File: config.mk
export PLATFORM = ihp-sg13g2
export DESIGN_NAME = arm_main_fsm_flat
export DESIGN_NICKNAME = d
export VERILOG_FILES = /design/src/rtl/arm_main_fsm_if.sv /design/src/rtl/arm_main_fsm.sv /design/src/flat_wrapper.sv
export SDC_FILE = /design/constraint.sdc
export NUM_CORES = 1
export LEC_CHECK = 0
export ABC_AREA = 1
export CAP_MARGIN = 15
export CORE_AREA = 30 30 93 96
export DETAILED_ROUTE_END_ITERATION = 16
export DIE_AREA = 0 0 123 126
export DONT_BUFFER_PORTS = 1
export SLEW_MARGIN = 20
export SYNTH_ARGS = -nofsm -noshare
export SYNTH_HDL_FRONTEND = slang
export SYNTH_SLANG_ARGS = --single-unit
File: constraint.sdc
create_clock -name clk -period 2.2 [get_ports clk]
set_clock_uncertainty 0.05 [all_clocks]
set_input_delay 0.22 -clock clk [delete_from_list [all_inputs] [get_ports clk]]
set_output_delay 0.22 -clock clk [all_outputs]
set_load 0.01 [all_outputs]
File: src/rtl/arm_main_fsm_if.sv
// Control bundle between the multicycle ARM main FSM and its datapath.
// The FSM takes the master side: it reads the instruction fields and drives the controls.
interface arm_main_fsm_if;
  logic [1:0] Op;
  logic [5:0] Funct;
  logic       mem_ready;
  logic       IRWrite;
  logic       NextPC;
  logic       RegW;
  logic       MemW;
  logic       Branch;
  logic       AdrSrc;
  logic [1:0] ALUSrcA;
  logic [1:0] ALUSrcB;
  logic [1:0] ResultSrc;
  logic       ALUOp;
  logic       instr_done;
  logic [3:0] state;

  modport master (
    input  Op, Funct, mem_ready,
    output IRWrite, NextPC, RegW, MemW, Branch, AdrSrc,
    output ALUSrcA, ALUSrcB, ResultSrc, ALUOp, instr_done, state
  );

  modport slave (
    output Op, Funct, mem_ready,
    input  IRWrite, NextPC, RegW, MemW, Branch, AdrSrc,
    input  ALUSrcA, ALUSrcB, ResultSrc, ALUOp, instr_done, state
  );
endinterface

File: src/rtl/arm_main_fsm.sv
// Main control FSM for the multicycle ARM datapath (Moore outputs decoded from state).
// Optional ARM_MEM_WAIT_EN: FETCH/MEMREAD/MEMWRITE stall until mem_ready is high.
module arm_main_fsm (
  input  logic          clk,
  input  logic          rst_n,
  arm_main_fsm_if.master bus
);

  typedef enum logic [3:0] {
    FETCH    = 4'd0,
    DECODE   = 4'd1,
    MEMADR   = 4'd2,
    MEMREAD  = 4'd3,
    MEMWB    = 4'd4,
    MEMWRITE = 4'd5,
    EXECUTER = 4'd6,
    EXECUTEI = 4'd7,
    ALUWB    = 4'd8,
    BRANCH   = 4'd9
  } state_e;

  state_e state_q;
  logic   ready;

`ifdef ARM_MEM_WAIT_EN
  assign ready = bus.mem_ready;
`else
  logic unused_mem_ready;
  assign unused_mem_ready = bus.mem_ready;
  assign ready = 1'b1;
`endif

  always_ff @(posedge clk) begin
    if (!rst_n) begin
      state_q <= FETCH;
    end else begin
      case (state_q)
        FETCH:    if (ready) state_q <= DECODE;
        DECODE: begin
          case (bus.Op)
            2'b00:   state_q <= bus.Funct[5] ? EXECUTEI : EXECUTER;
            2'b01:   state_q <= MEMADR;
            2'b10:   state_q <= BRANCH;
            default: state_q <= FETCH;  // undefined opcode is dropped silently
          endcase
        end
        MEMADR:   state_q <= bus.Funct[0] ? MEMREAD : MEMWRITE;
        MEMREAD:  if (ready) state_q <= MEMWB;
        MEMWB:    state_q <= FETCH;
        MEMWRITE: if (ready) state_q <= FETCH;
        EXECUTER: state_q <= ALUWB;
        EXECUTEI: state_q <= ALUWB;
        ALUWB:    state_q <= FETCH;
        BRANCH:   state_q <= FETCH;
        default:  state_q <= FETCH;
      endcase
    end
  end

  always_comb begin
    bus.IRWrite    = 1'b0;
    bus.NextPC     = 1'b0;
    bus.RegW       = 1'b0;
    bus.MemW       = 1'b0;
    bus.Branch     = 1'b0;
    bus.AdrSrc     = 1'b0;
    bus.ALUSrcA    = 2'b00;
    bus.ALUSrcB    = 2'b00;
    bus.ResultSrc  = 2'b00;
    bus.ALUOp      = 1'b0;
    bus.instr_done = 1'b0;
    case (state_q)
      FETCH: begin
        // PC must advance exactly once even when the fetch is stalled
        bus.IRWrite   = ready;
        bus.NextPC    = ready;
        bus.ALUSrcA   = 2'b01;
        bus.ALUSrcB   = 2'b10;
        bus.ResultSrc = 2'b10;
      end
      DECODE: begin
        bus.ALUSrcA   = 2'b01;
        bus.ALUSrcB   = 2'b10;
        bus.ResultSrc = 2'b10;
      end
      MEMADR: begin
        bus.ALUSrcB = 2'b01;
      end
      MEMREAD: begin
        bus.AdrSrc = 1'b1;
      end
      MEMWB: begin
        bus.ResultSrc  = 2'b01;
        bus.RegW       = 1'b1;
        bus.instr_done = 1'b1;
      end
      MEMWRITE: begin
        bus.AdrSrc     = 1'b1;
        bus.MemW       = 1'b1;
        bus.instr_done = ready;
      end
      EXECUTER: begin
        bus.ALUOp = 1'b1;
      end
      EXECUTEI: begin
        bus.ALUSrcB = 2'b01;
        bus.ALUOp   = 1'b1;
      end
      ALUWB: begin
        bus.RegW       = 1'b1;
        bus.instr_done = 1'b1;
      end
      BRANCH: begin
        bus.ALUSrcB    = 2'b01;
        bus.ResultSrc  = 2'b10;
        bus.Branch     = 1'b1;
        bus.instr_done = 1'b1;
      end
      default: ;
    endcase

    // Reset kills every strobe immediately and parks the selects at their fetch setting
    if (!rst_n) begin
      bus.IRWrite    = 1'b0;
      bus.NextPC     = 1'b0;
      bus.RegW       = 1'b0;
      bus.MemW       = 1'b0;
      bus.Branch     = 1'b0;
      bus.instr_done = 1'b0;
      bus.AdrSrc     = 1'b0;
      bus.ALUSrcA    = 2'b01;
      bus.ALUSrcB    = 2'b10;
      bus.ResultSrc  = 2'b10;
      bus.ALUOp      = 1'b0;
    end
  end

  assign bus.state = state_q;

endmodule
File: src/flat_wrapper.sv
// flat-port wrapper written by rule: the top's interface ports become plain ports
module arm_main_fsm_flat 
  (clk, rst_n, bus_Op, bus_Funct, bus_mem_ready, bus_IRWrite, bus_NextPC, bus_RegW, bus_MemW, bus_Branch, bus_AdrSrc, bus_ALUSrcA, bus_ALUSrcB, bus_ResultSrc, bus_ALUOp, bus_instr_done, bus_state);
  arm_main_fsm_if bus_i ();
  input  logic clk;
  input  logic rst_n;
  input wire logic [$bits(bus_i.Op)-1:0] bus_Op;
  input wire logic [$bits(bus_i.Funct)-1:0] bus_Funct;
  input wire logic [$bits(bus_i.mem_ready)-1:0] bus_mem_ready;
  output wire logic [$bits(bus_i.IRWrite)-1:0] bus_IRWrite;
  output wire logic [$bits(bus_i.NextPC)-1:0] bus_NextPC;
  output wire logic [$bits(bus_i.RegW)-1:0] bus_RegW;
  output wire logic [$bits(bus_i.MemW)-1:0] bus_MemW;
  output wire logic [$bits(bus_i.Branch)-1:0] bus_Branch;
  output wire logic [$bits(bus_i.AdrSrc)-1:0] bus_AdrSrc;
  output wire logic [$bits(bus_i.ALUSrcA)-1:0] bus_ALUSrcA;
  output wire logic [$bits(bus_i.ALUSrcB)-1:0] bus_ALUSrcB;
  output wire logic [$bits(bus_i.ResultSrc)-1:0] bus_ResultSrc;
  output wire logic [$bits(bus_i.ALUOp)-1:0] bus_ALUOp;
  output wire logic [$bits(bus_i.instr_done)-1:0] bus_instr_done;
  output wire logic [$bits(bus_i.state)-1:0] bus_state;
  assign bus_i.Op = bus_Op;
  assign bus_i.Funct = bus_Funct;
  assign bus_i.mem_ready = bus_mem_ready;
  assign bus_IRWrite = bus_i.IRWrite;
  assign bus_NextPC = bus_i.NextPC;
  assign bus_RegW = bus_i.RegW;
  assign bus_MemW = bus_i.MemW;
  assign bus_Branch = bus_i.Branch;
  assign bus_AdrSrc = bus_i.AdrSrc;
  assign bus_ALUSrcA = bus_i.ALUSrcA;
  assign bus_ALUSrcB = bus_i.ALUSrcB;
  assign bus_ResultSrc = bus_i.ResultSrc;
  assign bus_ALUOp = bus_i.ALUOp;
  assign bus_instr_done = bus_i.instr_done;
  assign bus_state = bus_i.state;
  arm_main_fsm u_core (.clk(clk), .rst_n(rst_n), .bus(bus_i));
endmodule
; Yosys cells after proc, flatten, opt, wreduce, memory -nomap -nowiden
; Index checks and enable logic that the tools add are counted.
[totals]
regBits = 4
inputBits = 11
output_inout_bits = 18
[classes]
mux = 24
reduce_logical = 9
n_eq_ne = 11
[ops]
columns = cell, count
row1 = 4-bit one-hot mux with 5 select lines, 1
row2 = 1-bit two-way mux, 17
row3 = "4-bit by 3-bit equality test with 1-bit output, second input constant", 4
row4 = 4-bit one-hot mux with 3 select lines, 1
row5 = "4-bit by 2-bit equality test with 1-bit output, second input constant", 2
row6 = "4-bit equality test, second input constant", 2
row7 = 2-bit one-hot mux with 2 select lines, 2
row8 = 2-bit OR reduction, 4
row9 = 3-bit OR reduction, 2
row10 = "4-bit by 1-bit equality test with 1-bit output, second input constant", 1
row11 = 4-bit logical NOT, 1
row12 = 2-bit two-way mux, 2
row13 = 4-bit OR reduction, 1
row14 = 3-bit two-way mux, 1
row15 = "2-bit by 1-bit equality test with 1-bit output, second input constant", 1
row16 = "2-bit equality test, second input constant", 1
row17 = 2-bit logical NOT, 1

; Depth between registers and ports, before layout
; Gate-level depths: netlist of run 1.
[logic_depth]
depth_word = 4
ltp_mapped = 7
mapped_depth_nobuf = 7

; Least setup slack after synthesis of run 1
; OpenSTA, ideal clock, no wires.
[synth_path]
path_type = reg-to-output
startpoint = register u_core.state_q[2], in the netlist u_core.bus.state[2]
endpoint = output bus_ResultSrc[1]
required_ns = 1.930
stages_incl_launch_ff = 5
path_slack_ns = 1.252
t_arrival_ns = 0.678
n_path_buf = 0
path_cell_list = dfrbpq_1 > nor2_2 > inv_1 > o21ai_1 > nand2b_1
[synth_between]
elab_chain_cells = 4
elab_cells_between_ends = 7
cone_classes = eq/ne: 3 / mux: 2 / reduce/logical: 2
[synth_lines]
columns = element, line_no
row1 = from (decl), arm_main_fsm.sv:22  ; state_e state_q;
row2 = from (signal assigned), arm_main_fsm.sv:41  ; 2'b00: state_q <= bus.Funct[5] ? EXECUTEI : EXECUTER;
row3 = from (signal assigned), arm_main_fsm.sv:47  ; MEMADR: state_q <= bus.Funct[0] ? MEMREAD : MEMWRITE;
row4 = "4-bit by 1-bit equality test with 1-bit output, or another cell as far along", arm_main_fsm.sv:72  ; case (state_q)
row5 = 3-bit OR reduction (no source line), n/a
row6 = 2-bit one-hot mux with 2 select lines *, arm_main_fsm.sv:72
row7 = 2-bit two-way mux *, arm_main_fsm.sv:123  ; if (!rst_n) begin
row8 = to (decl), flat_wrapper.sv:18  ; output wire logic [$bits(bus_i.ResultSrc)-1:0] bus_ResultSrc;
; Every way passes the cells marked *; elsewhere a longest branch is shown, timed or not.

; Worst setup path in the final report of run 1
; Same ends and word-level chain as after synthesis.

==> impl_metrics.tcl, run 1 <==
set metrics [dict create \
    fin_nets 73 \
    ys_warn_count 1 \
    rsz0062_at_grt "no" \
    nWellTaps 0 \
    clock_sinks 4 \
    antenna_found_initial 0 \
    clkPwrFrac_pct 22.0 \
    largest_reg_flops 4 \
    yosysUniqueCellTypes 20 \
    required_ns 1.93 \
    final_cell_mix "nor2_1, nand2_1, nor2_2, a21oi_1, inv_1" \
    dieWidth_microns 123 \
    grt_pass1_vias 341 \
    p_leak_nw 204 \
    grt_pass1_wl_mm 2.56 \
    avgSynthCellArea_sq_um 11.4 \
    cts_setup_buffers 0 \
    postRouteAntennaNets 0 \
    grt_overflow 0 \
    power_switching_w 0.0000570 \
    hold_violations 0 \
    cts_made_buffers 3 \
    drt-total-wl_mm 1.79 \
    tns_ns 0 \
    crit_arrival_ns 1.03 \
    drc 0 \
    antenna_cells 0 \
    yosys_register_bits 4 \
    crit_path_start "u_core.bus.state[2]$_SDFF_PN0_" \
    cap_viol_max_count 0 \
    core_region_area_sq_um 4010 \
    crit_end "bus_ResultSrc[1]" \
    syn2layout_area_growth_pct 4.20 \
    hold_path.class "input pin to register" \
    outcome "complete, no violations" \
    io_buffers 0 \
    crit_cells 4 \
    start_util_pct 16.2 \
    die_h_microns 126 \
    netlist_area_sq_um 648 \
    layout-drive-gt1-share_pct 26.7 \
    seqCellArea_sq_um 196 \
    path_buf_inv 1 \
    p_int_w 0.000147 \
    pwr-share-seq_pct 57.0 \
    slowest_stage "o21ai_1" \
    clockBufferDepth 2 \
    hold_buffers 0 \
    insertion_delay_ns 0.14 \
    worstReg2RegStart "u_core.bus.state[0]$_SDFF_PN0_" \
    setup_viol 0 \
    endpoint_kind "primary output" \
    routed_via_density 5.50 \
    synth-seq-area-share_pct 30.3 \
    postCtsResizedCells 0 \
    power_frac_comb_pct 20.9 \
    drv_slew 0 \
    pin_count 29 \
    synth_cells 57 \
    worst_slack_ns 0.899 \
    routedWlPerCell_microns 29.8 \
    hpwlAfterDp_mm 1.63 \
    clkTransAtPathRegs_ns 0.03 \
    place_ws_ns 1.02 \
    drv_fanout 0 \
    relSlewSlack_pct 87.9 \
    row_count 17 \
    crit_family "simple AND/OR/NAND/NOR gates" \
    max_stage_delay_ns 0.27 \
    critPathMaxFanout 4 \
    cts_tree "done" \
    via_count 330 \
    worstSetupStartpointType "register" \
    path_cells "nor2_2 -> inv_1 -> o21ai_1 -> nand2b_1" \
    firstDrtPassIters 4 \
    gp_congestion 0.515 \
    dieArea_sq_um 15500 \
    r2r_cells 6 \
    drtIter0Drc 62 \
    grt_max_degree 8 \
    hold_path_depth 2 \
    cts-root-buf "buf_2" \
    grtUsageTotal_pct 1.66 \
    tightest_slew_ns 0.304 \
    critPathKind "register to primary output" \
    powerDensity_nw_per_um2 303 \
    r2r_slack_ns 1.23 \
    cts_max_level 1 \
    switching_share_pct 27.9 \
    multi_input_area_sq_um 363 \
    nFillCells 316 \
    max_clock_freq_ghz 0.769 \
    peakVddDrop_v 0.00189 \
    r2r_end "u_core.bus.state[0]$_SDFF_PN0_" \
    fin_crit_sh_pct 59.1 \
    layout_min_cycle_time_ns 1.30 \
]
## synth_stat cells (all sizes together)
master / count / area, sq um
inv: 8 / 52.6
nand2b: 1 / 9.07
buf: 3 / 21.8
tiehi: 1 / 7.26
nand3: 3 / 27.2
o21ai: 2 / 18.1
tielo: 1 / 7.26
dfrbpq: 4 / 196
nor2: 13 / 116
nand2: 8 / 61.7
nor2b: 4 / 43.5
nor3: 1 / 9.07
a21oi: 7 / 68.9
or2: 1 / 9.07
## how the worst min path moves through the flow
stage,to,slack (ns),startpoint
final,u_core.bus.state[1]$_SDFF_PN0_,0.16,bus_Funct[0]
after global placement,u_core.bus.state[1]$_SDFF_PN0_,0.30,bus_Funct[0]
after CTS,u_core.bus.state[1]$_SDFF_PN0_,0.16,bus_Funct[0]
after global routing,u_core.bus.state[1]$_SDFF_PN0_,0.17,bus_Funct[0]
after floorplan,u_core.bus.state[1]$_SDFF_PN0_,0.28,bus_Funct[0]
after detailed placement,u_core.bus.state[1]$_SDFF_PN0_,0.31,bus_Funct[0]
## worst register-to-register path, stage by stage, from the launching register on
cell and delay (ns):
dfrbpq_1 0.28, inv_4 0.08, nor2_2 0.08, nand3_1 0.14
nor3_1 0.11, nor2_1 0.06, nor2b_2 0.04
## cell type report
type | count | area share, %
multi-input combinational | 40 | 53.8
clock buffer | 3 | 4.03
tie | 5 | 5.38
sequential | 4 | 29.0
inverter | 8 | 7.80
## metrics by stage
step           utilization (%)  area (sq um)  cells  total power (W)  hold slack (ns)
5_1_grt                   16.8           675     60         0.000217            0.172
3_5_place_dp              16.2           648     57         0.000161            0.305
2_1_floorplan                -           670     60         0.000152            0.284
6_report                  16.8           675     60         0.000204            0.161
3_3_place_gp              16.2           648     57         0.000160            0.300
4_1_cts                   16.8           675     60         0.000207            0.158
## routing by layer
layer	routed length, microns	track usage [%]	share of wire, %
Metal4	8	0	0.45
Metal3	779	2.39	44
Metal5	0	0	0
Metal2	1000	4.54	56
## power by group through the flow
stage               combinational [W]  sequential, W  clock (W)
detailed placement          0.0000430       0.000118          0
global route                0.0000479       0.000118  0.0000509
finish                      0.0000428       0.000117  0.0000450
CTS                         0.0000432       0.000118  0.0000459
global placement            0.0000421       0.000118          0
floorplan                   0.0000368       0.000115          0
## cells by family after synthesis
logic type | share of synthesized area [%]
flip-flops | 30.3
AND/OR/NAND/NOR | 42.6
buffers and inverters | 11.5
AO/OA/AOI/OAI | 13.4
other | 2.24
No activity file was read; power rests on OpenSTA's default activity.
==> run 2, diff against run 1 <==
Clock period 2.2 ns to 1.05 ns, I/O delays scaled along.
==> run 2 against run 1 <==
Against the previous run: final cell count grew 5.0%; core utilization grew 1.4 points; sequential share of layout area shrank 1.8 points; sequential power grew 100%; wire length grew 1.0%; register-to-register slack lost 1.1 ns; die area is the same; critical path depth shrank 1; global-route usage is essentially flat; critical path type unchanged; critical endpoint is now bus_AdrSrc.
==> impl_metrics.tcl, run 2 (synthesized netlist as in run 1, its figures left out) <==
set metrics [dict create \
    insertion_delay_ns 0.13 \
    critPathMaxFanout 7 \
    die_h_microns 126 \
    final_common_cell "nor2_2" \
    cts_setup_buffers 0 \
    hold_violations 0 \
    rsz0062_at_grt "yes" \
    grtUsageTotal_pct 1.64 \
    hold_path.class "input pin to register" \
    cts_made_buffers 3 \
    relSlewSlack_pct 92.3 \
    cts-root-buf "buf_2" \
    finish.instance_area_sq_um 733 \
    path_cells "nor2_1 -> nand2_2 -> a21oi_2" \
    fin_crit_sh_pct 94.1 \
    setup_viol 0 \
    place_ws_ns 0.132 \
    routed_via_density 5.63 \
    hpwlAfterDp_mm 1.64 \
    antenna_cells 0 \
    via_count 355 \
    layout-drive-gt1-share_pct 41.3 \
    dieArea_sq_um 15500 \
    pin_count 29 \
    grt_use_metal3_pct 2.34 \
    layout_min_cycle_time_ns 0.988 \
    io_buffers 0 \
    powerDensity_nw_per_um2 600 \
    drv_fanout 0 \
    clkTransAtPathRegs_ns 0.03 \
    drtIter0Drc 22 \
    cap_viol_max_count 0 \
    path_buf_inv 0 \
    use_metal2_pct 4.48 \
    firstDrtPassIters 4 \
    critPathKind "register to primary output" \
    endpoint_kind "primary output" \
    grt_pass1_vias 346 \
    gr-max-usage-layer "Metal2" \
    outcome "complete, no violations" \
    core_region_area_sq_um 4010 \
    row_count 17 \
    worstSetupStartpointType "register" \
    peakVddDrop_v 0.00279 \
    drt-total-wl_mm 1.81 \
    nWellTaps 0 \
    grt_max_degree 8 \
    grt_use_metal4_pct 0 \
    dieWidth_microns 123 \
    tightest_slew_ns 0.193 \
    final_cell_mix "nor2_2, nand2_1, inv_1, nor2_1" \
    max_stage_delay_ns 0.26 \
    dpl_cell_area_sq_um 670 \
    p_leak_nw 204 \
    worst_slack_ns 0.0619 \
    clock_sinks 4 \
    fin_nets 76 \
    syn2layout_area_growth_pct 13.2 \
    crit_family "simple AND/OR/NAND/NOR gates" \
    clockBufferDepth 2 \
    cts_max_level 1 \
    antenna_found_initial 0 \
    drc 0 \
    grt_pass1_wl_mm 2.56 \
    slowest_stage "dfrbpq_1" \
    required_ns 0.89 \
    drv_slew 0 \
    hold_buffers 0 \
    max_clock_freq_ghz 1.01 \
    gp_congestion 0.515 \
    start_util_pct 16.2 \
    crit_arrival_ns 0.83 \
    cts_tree "done" \
    grt_overflow 0 \
    nFillCells 306 \
    routedWlPerCell_microns 28.7 \
    tns_ns 0 \
    largest_reg_flops 4 \
    postRouteAntennaNets 0 \
]
-- run 2: cell type report --
type	instances	area (sq um)	share of cell area (%)
Timing Repair Buffer	3	23.6	3.22
Sequential cell	4	200	27.2
Multi-Input combinational cell	40	394	53.7
Clock buffer	3	27.2	3.71
Inverter	8	52.6	7.18
Tie cell	5	36.3	4.95
-- run 2: worst paths after layout --
path                                       start                             end  slack, ns  cells after the start
setup / recovery  u_core.bus.state[1]$_SDFF_PN0_                      bus_AdrSrc       0.06                      3
hold / removal                      bus_Funct[0]  u_core.bus.state[1]$_SDFF_PN0_       0.05                      2
setup reg to reg  u_core.bus.state[1]$_SDFF_PN0_  u_core.bus.state[0]$_SDFF_PN0_       0.17                      5
hold reg to reg   u_core.bus.state[0]$_SDFF_PN0_  u_core.bus.state[1]$_SDFF_PN0_       0.36                      3
-- run 2: through the flow --
step	cells	power (W)	util (%)	hold WS (ns)
2_1_floorplan	60	0.000318	-	0.169
3_3_place_gp	60	0.000339	16.7	0.185
3_5_place_dp	60	0.000341	16.7	0.192
4_1_cts	63	0.000438	17.6	0.0483
5_1_grt	63	0.000464	18.3	0.0493
6_report	63	0.000440	18.3	0.0511
-- run 2: worst register-to-register path, stage delays in order (launching register included) --
cell and delay, ns:
dfrbpq_1 0.26, nor2_2 0.11, nand3_1 0.12, nor3_1 0.11
nor2_1 0.06, nor2b_2 0.05
-- run 2: where the power goes --
group          switching [W]  internal [W]
clock network      0.0000369     0.0000556
logic              0.0000739     0.0000343
registers          0.0000133      0.000225
total               0.000124      0.000315
-- run 2: what timing repair did --
action,in CTS,in global routing
setup endpoints to repair,2,9
endpoints found under the hold margin,0,0
resized for setup,2,8
-- run 2: routing by layer --
metal / vias to the layer above / part of all wire, % / wire (microns)
Metal5: - / 0 / 0
Metal2: 166 / 57 / 1020
Metal3: 6 / 43 / 772
Metal4: 0 / 0.66 / 12
Metal1: 183 / - / -
==> run 3, diff against run 2 <==
Settings changed: CORE_AREA 30 30 93 96 to 25 25 88 91, DIE_AREA 0 0 123 126 to 0 0 113 116.
==> run 3 against run 2 <==
Against the previous run: critical path depth grew 3; register-to-register slack got worse by 0.06 ns; sequential cell count stayed put; hold slack worse by 0.0073 ns; wire length fell by 6.5%; non-clock buffer count grew 1; global-route usage rose by 0.30 points; via count shrank 6.8%; first-iteration DRC count increased by 32%; critical path type unchanged; largest power group unchanged.
==> impl_metrics.tcl, run 3 (synthesized netlist as in run 1, its figures left out) <==
set metrics [dict create \
    cts_max_level 1 \
    gp_congestion 0.522 \
    fin_crit_sh_pct 93.2 \
    max_clock_freq_ghz 1.02 \
    final_cell_mix "nor2_2, nor2_1, nand2_1" \
    final_common_cell "nor2_2" \
    relSlewSlack_pct 91.3 \
    fin_nets 77 \
    critPathKind "register to primary output" \
    via_count 331 \
    die_h_microns 116 \
    dieArea_sq_um 13100 \
    insertion_delay_ns 0.14 \
    drtIter0Drc 29 \
    finalNonFillerCells 64 \
    r2r_cells 6 \
    multi_input_area_sq_um 388 \
    io_buffers 0 \
    route.metal4.wl_microns 0 \
    worstSetupStartpointType "register" \
    hold_path.class "input pin to register" \
    hold_violations 0 \
    clkTransAtPathRegs_ns 0.03 \
    wl_metal3_microns 723 \
    cts_made_buffers 3 \
    nWellTaps 0 \
    clkPwrFrac_pct 21.4 \
    powerDensity_nw_per_um2 596 \
    setup_viol 0 \
    layout-drive-gt1-share_pct 39.1 \
    core_region_area_sq_um 4010 \
    largest_reg_flops 4 \
    antenna_cells 0 \
    outcome "complete, no violations" \
    grt_pass1_wl_mm 2.56 \
    row_count 17 \
    grt_pass1_vias 332 \
    hpwlAfterDp_mm 1.52 \
    r2r_slack_ns 0.11 \
    layout_min_cycle_time_ns 0.978 \
    highest_layer "Metal3" \
    cts-root-buf "buf_2" \
    firstDrtPassIters 2 \
    crit_arrival_ns 0.82 \
    worst_slack_ns 0.0716 \
    p_int_w 0.000315 \
    seqCellArea_sq_um 198 \
    syn2layout_area_growth_pct 13.4 \
    p_leak_nw 204 \
    r2r_end "u_core.bus.state[0]$_SDFF_PN0_" \
    start_util_pct 16.2 \
    tightest_slew_ns 0.217 \
    nFillCells 307 \
    antenna_found_initial 0 \
    cap_viol_max_count 0 \
    pwr-share-seq_pct 54.4 \
    dieWidth_microns 113 \
    grtUsageTotal_pct 1.94 \
    critPathMaxFanout 4 \
    clockBufferDepth 2 \
    routedWlPerCell_microns 26.4 \
    hold_path_depth 2 \
    cts_tree "done" \
    routed_via_density 5.17 \
    place_ws_ns 0.132 \
    grt_overflow 0 \
    switching_share_pct 28.0 \
    power_frac_comb_pct 24.2 \
    postRouteAntennaNets 0 \
    dp_cells 60 \
    clock_sinks 4 \
    drv_fanout 0 \
    required_ns 0.89 \
    hold_buffers 0 \
    power_switching_w 0.000123 \
    min_from "bus_Funct[0]" \
    pin_count 29 \
    endpoint_kind "primary output" \
    peakVddDrop_v 0.00255 \
    drv_slew 0 \
    drt-total-wl_mm 1.69 \
    tns_ns 0 \
    total_power_w 0.000438 \
    drc 0 \
    wl_metal2_microns 965 \
    grt_max_degree 8 \
    worstReg2RegStart "u_core.bus.state[2]$_SDFF_PN0_" \
    holdPathEnd "u_core.bus.state[1]$_SDFF_PN0_" \
]
## run 3: worst max path at each step
| stage | from | endpoint | slack (ns) | depth (start not counted) |
|---|---|---|---|---|
| detailed placement | u_core.bus.state[2]$_SDFF_PN0_ | bus_ALUSrcB[0] | 0.13 | 5 |
| finish | u_core.bus.state[2]$_SDFF_PN0_ | bus_ALUSrcB[0] | 0.07 | 6 |
| CTS | u_core.bus.state[1]$_SDFF_PN0_ | bus_RegW | 0.01 | 3 |
| global route | u_core.bus.state[2]$_SDFF_PN0_ | u_core.bus.state[0]$_SDFF_PN0_ | -0.0009 | 6 |
| global placement | u_core.bus.state[2]$_SDFF_PN0_ | bus_ALUSrcB[0] | 0.14 | 5 |
| floorplan | u_core.bus.state[2]$_SDFF_PN0_ | bus_ResultSrc[1] | 0.22 | 4 |
## run 3: layout make-up
class	count	area share [%]
flip-flops and latches	4	26.9
multi-input cells	40	52.8
tie cells	5	4.94
inverters	8	7.41
clock buffers	3	3.70
repair buffers	4	4.20
## run 3: repair_timing
action / 4_1_cts / 5_1_grt
endpoints found under the hold margin: 0 / 0
setup buffers: 0 / 1
resized for setup: 2 / 6
endpoints found under the setup margin: 2 / 10
pin swaps: 0 / 1
## run 3: through the flow
step	hold WS (ns)	cell area, sq um	utilization [%]
after floorplan	0.169	670	-
after global placement	0.179	670	16.7
after detailed placement	0.188	670	16.7
after CTS	0.0414	708	17.6
after global routing	0.0482	735	18.3
final	0.0438	735	18.3
## run 3: critical path: stages, from the launching register on
cell and delay (ns):
dfrbpq_1 0.25, inv_2 0.05, nor2_2 0.07, nand2_2 0.08, nor2_1 0.08, a21oi_1 0.05, a21oi_2 0.10
## run 3: layer usage
metal   vias up  global-route usage [%]
Metal5        -                       0
Metal4        0                       0
Metal1      186                       -
Metal3        0                    2.69
Metal2      145                    5.34
## run 3: power by group through the flow
| stage | Clock, W | Sequential [W] | Combinational, W |
|---|---|---|---|
| finish | 0.0000936 | 0.000238 | 0.000106 |
| global route | 0.000101 | 0.000240 | 0.000121 |
| CTS | 0.0000940 | 0.000238 | 0.000103 |
| detailed placement | 0 | 0.000240 | 0.000100 |
| global placement | 0 | 0.000239 | 0.0000987 |
| floorplan | 0 | 0.000241 | 0.0000772 |
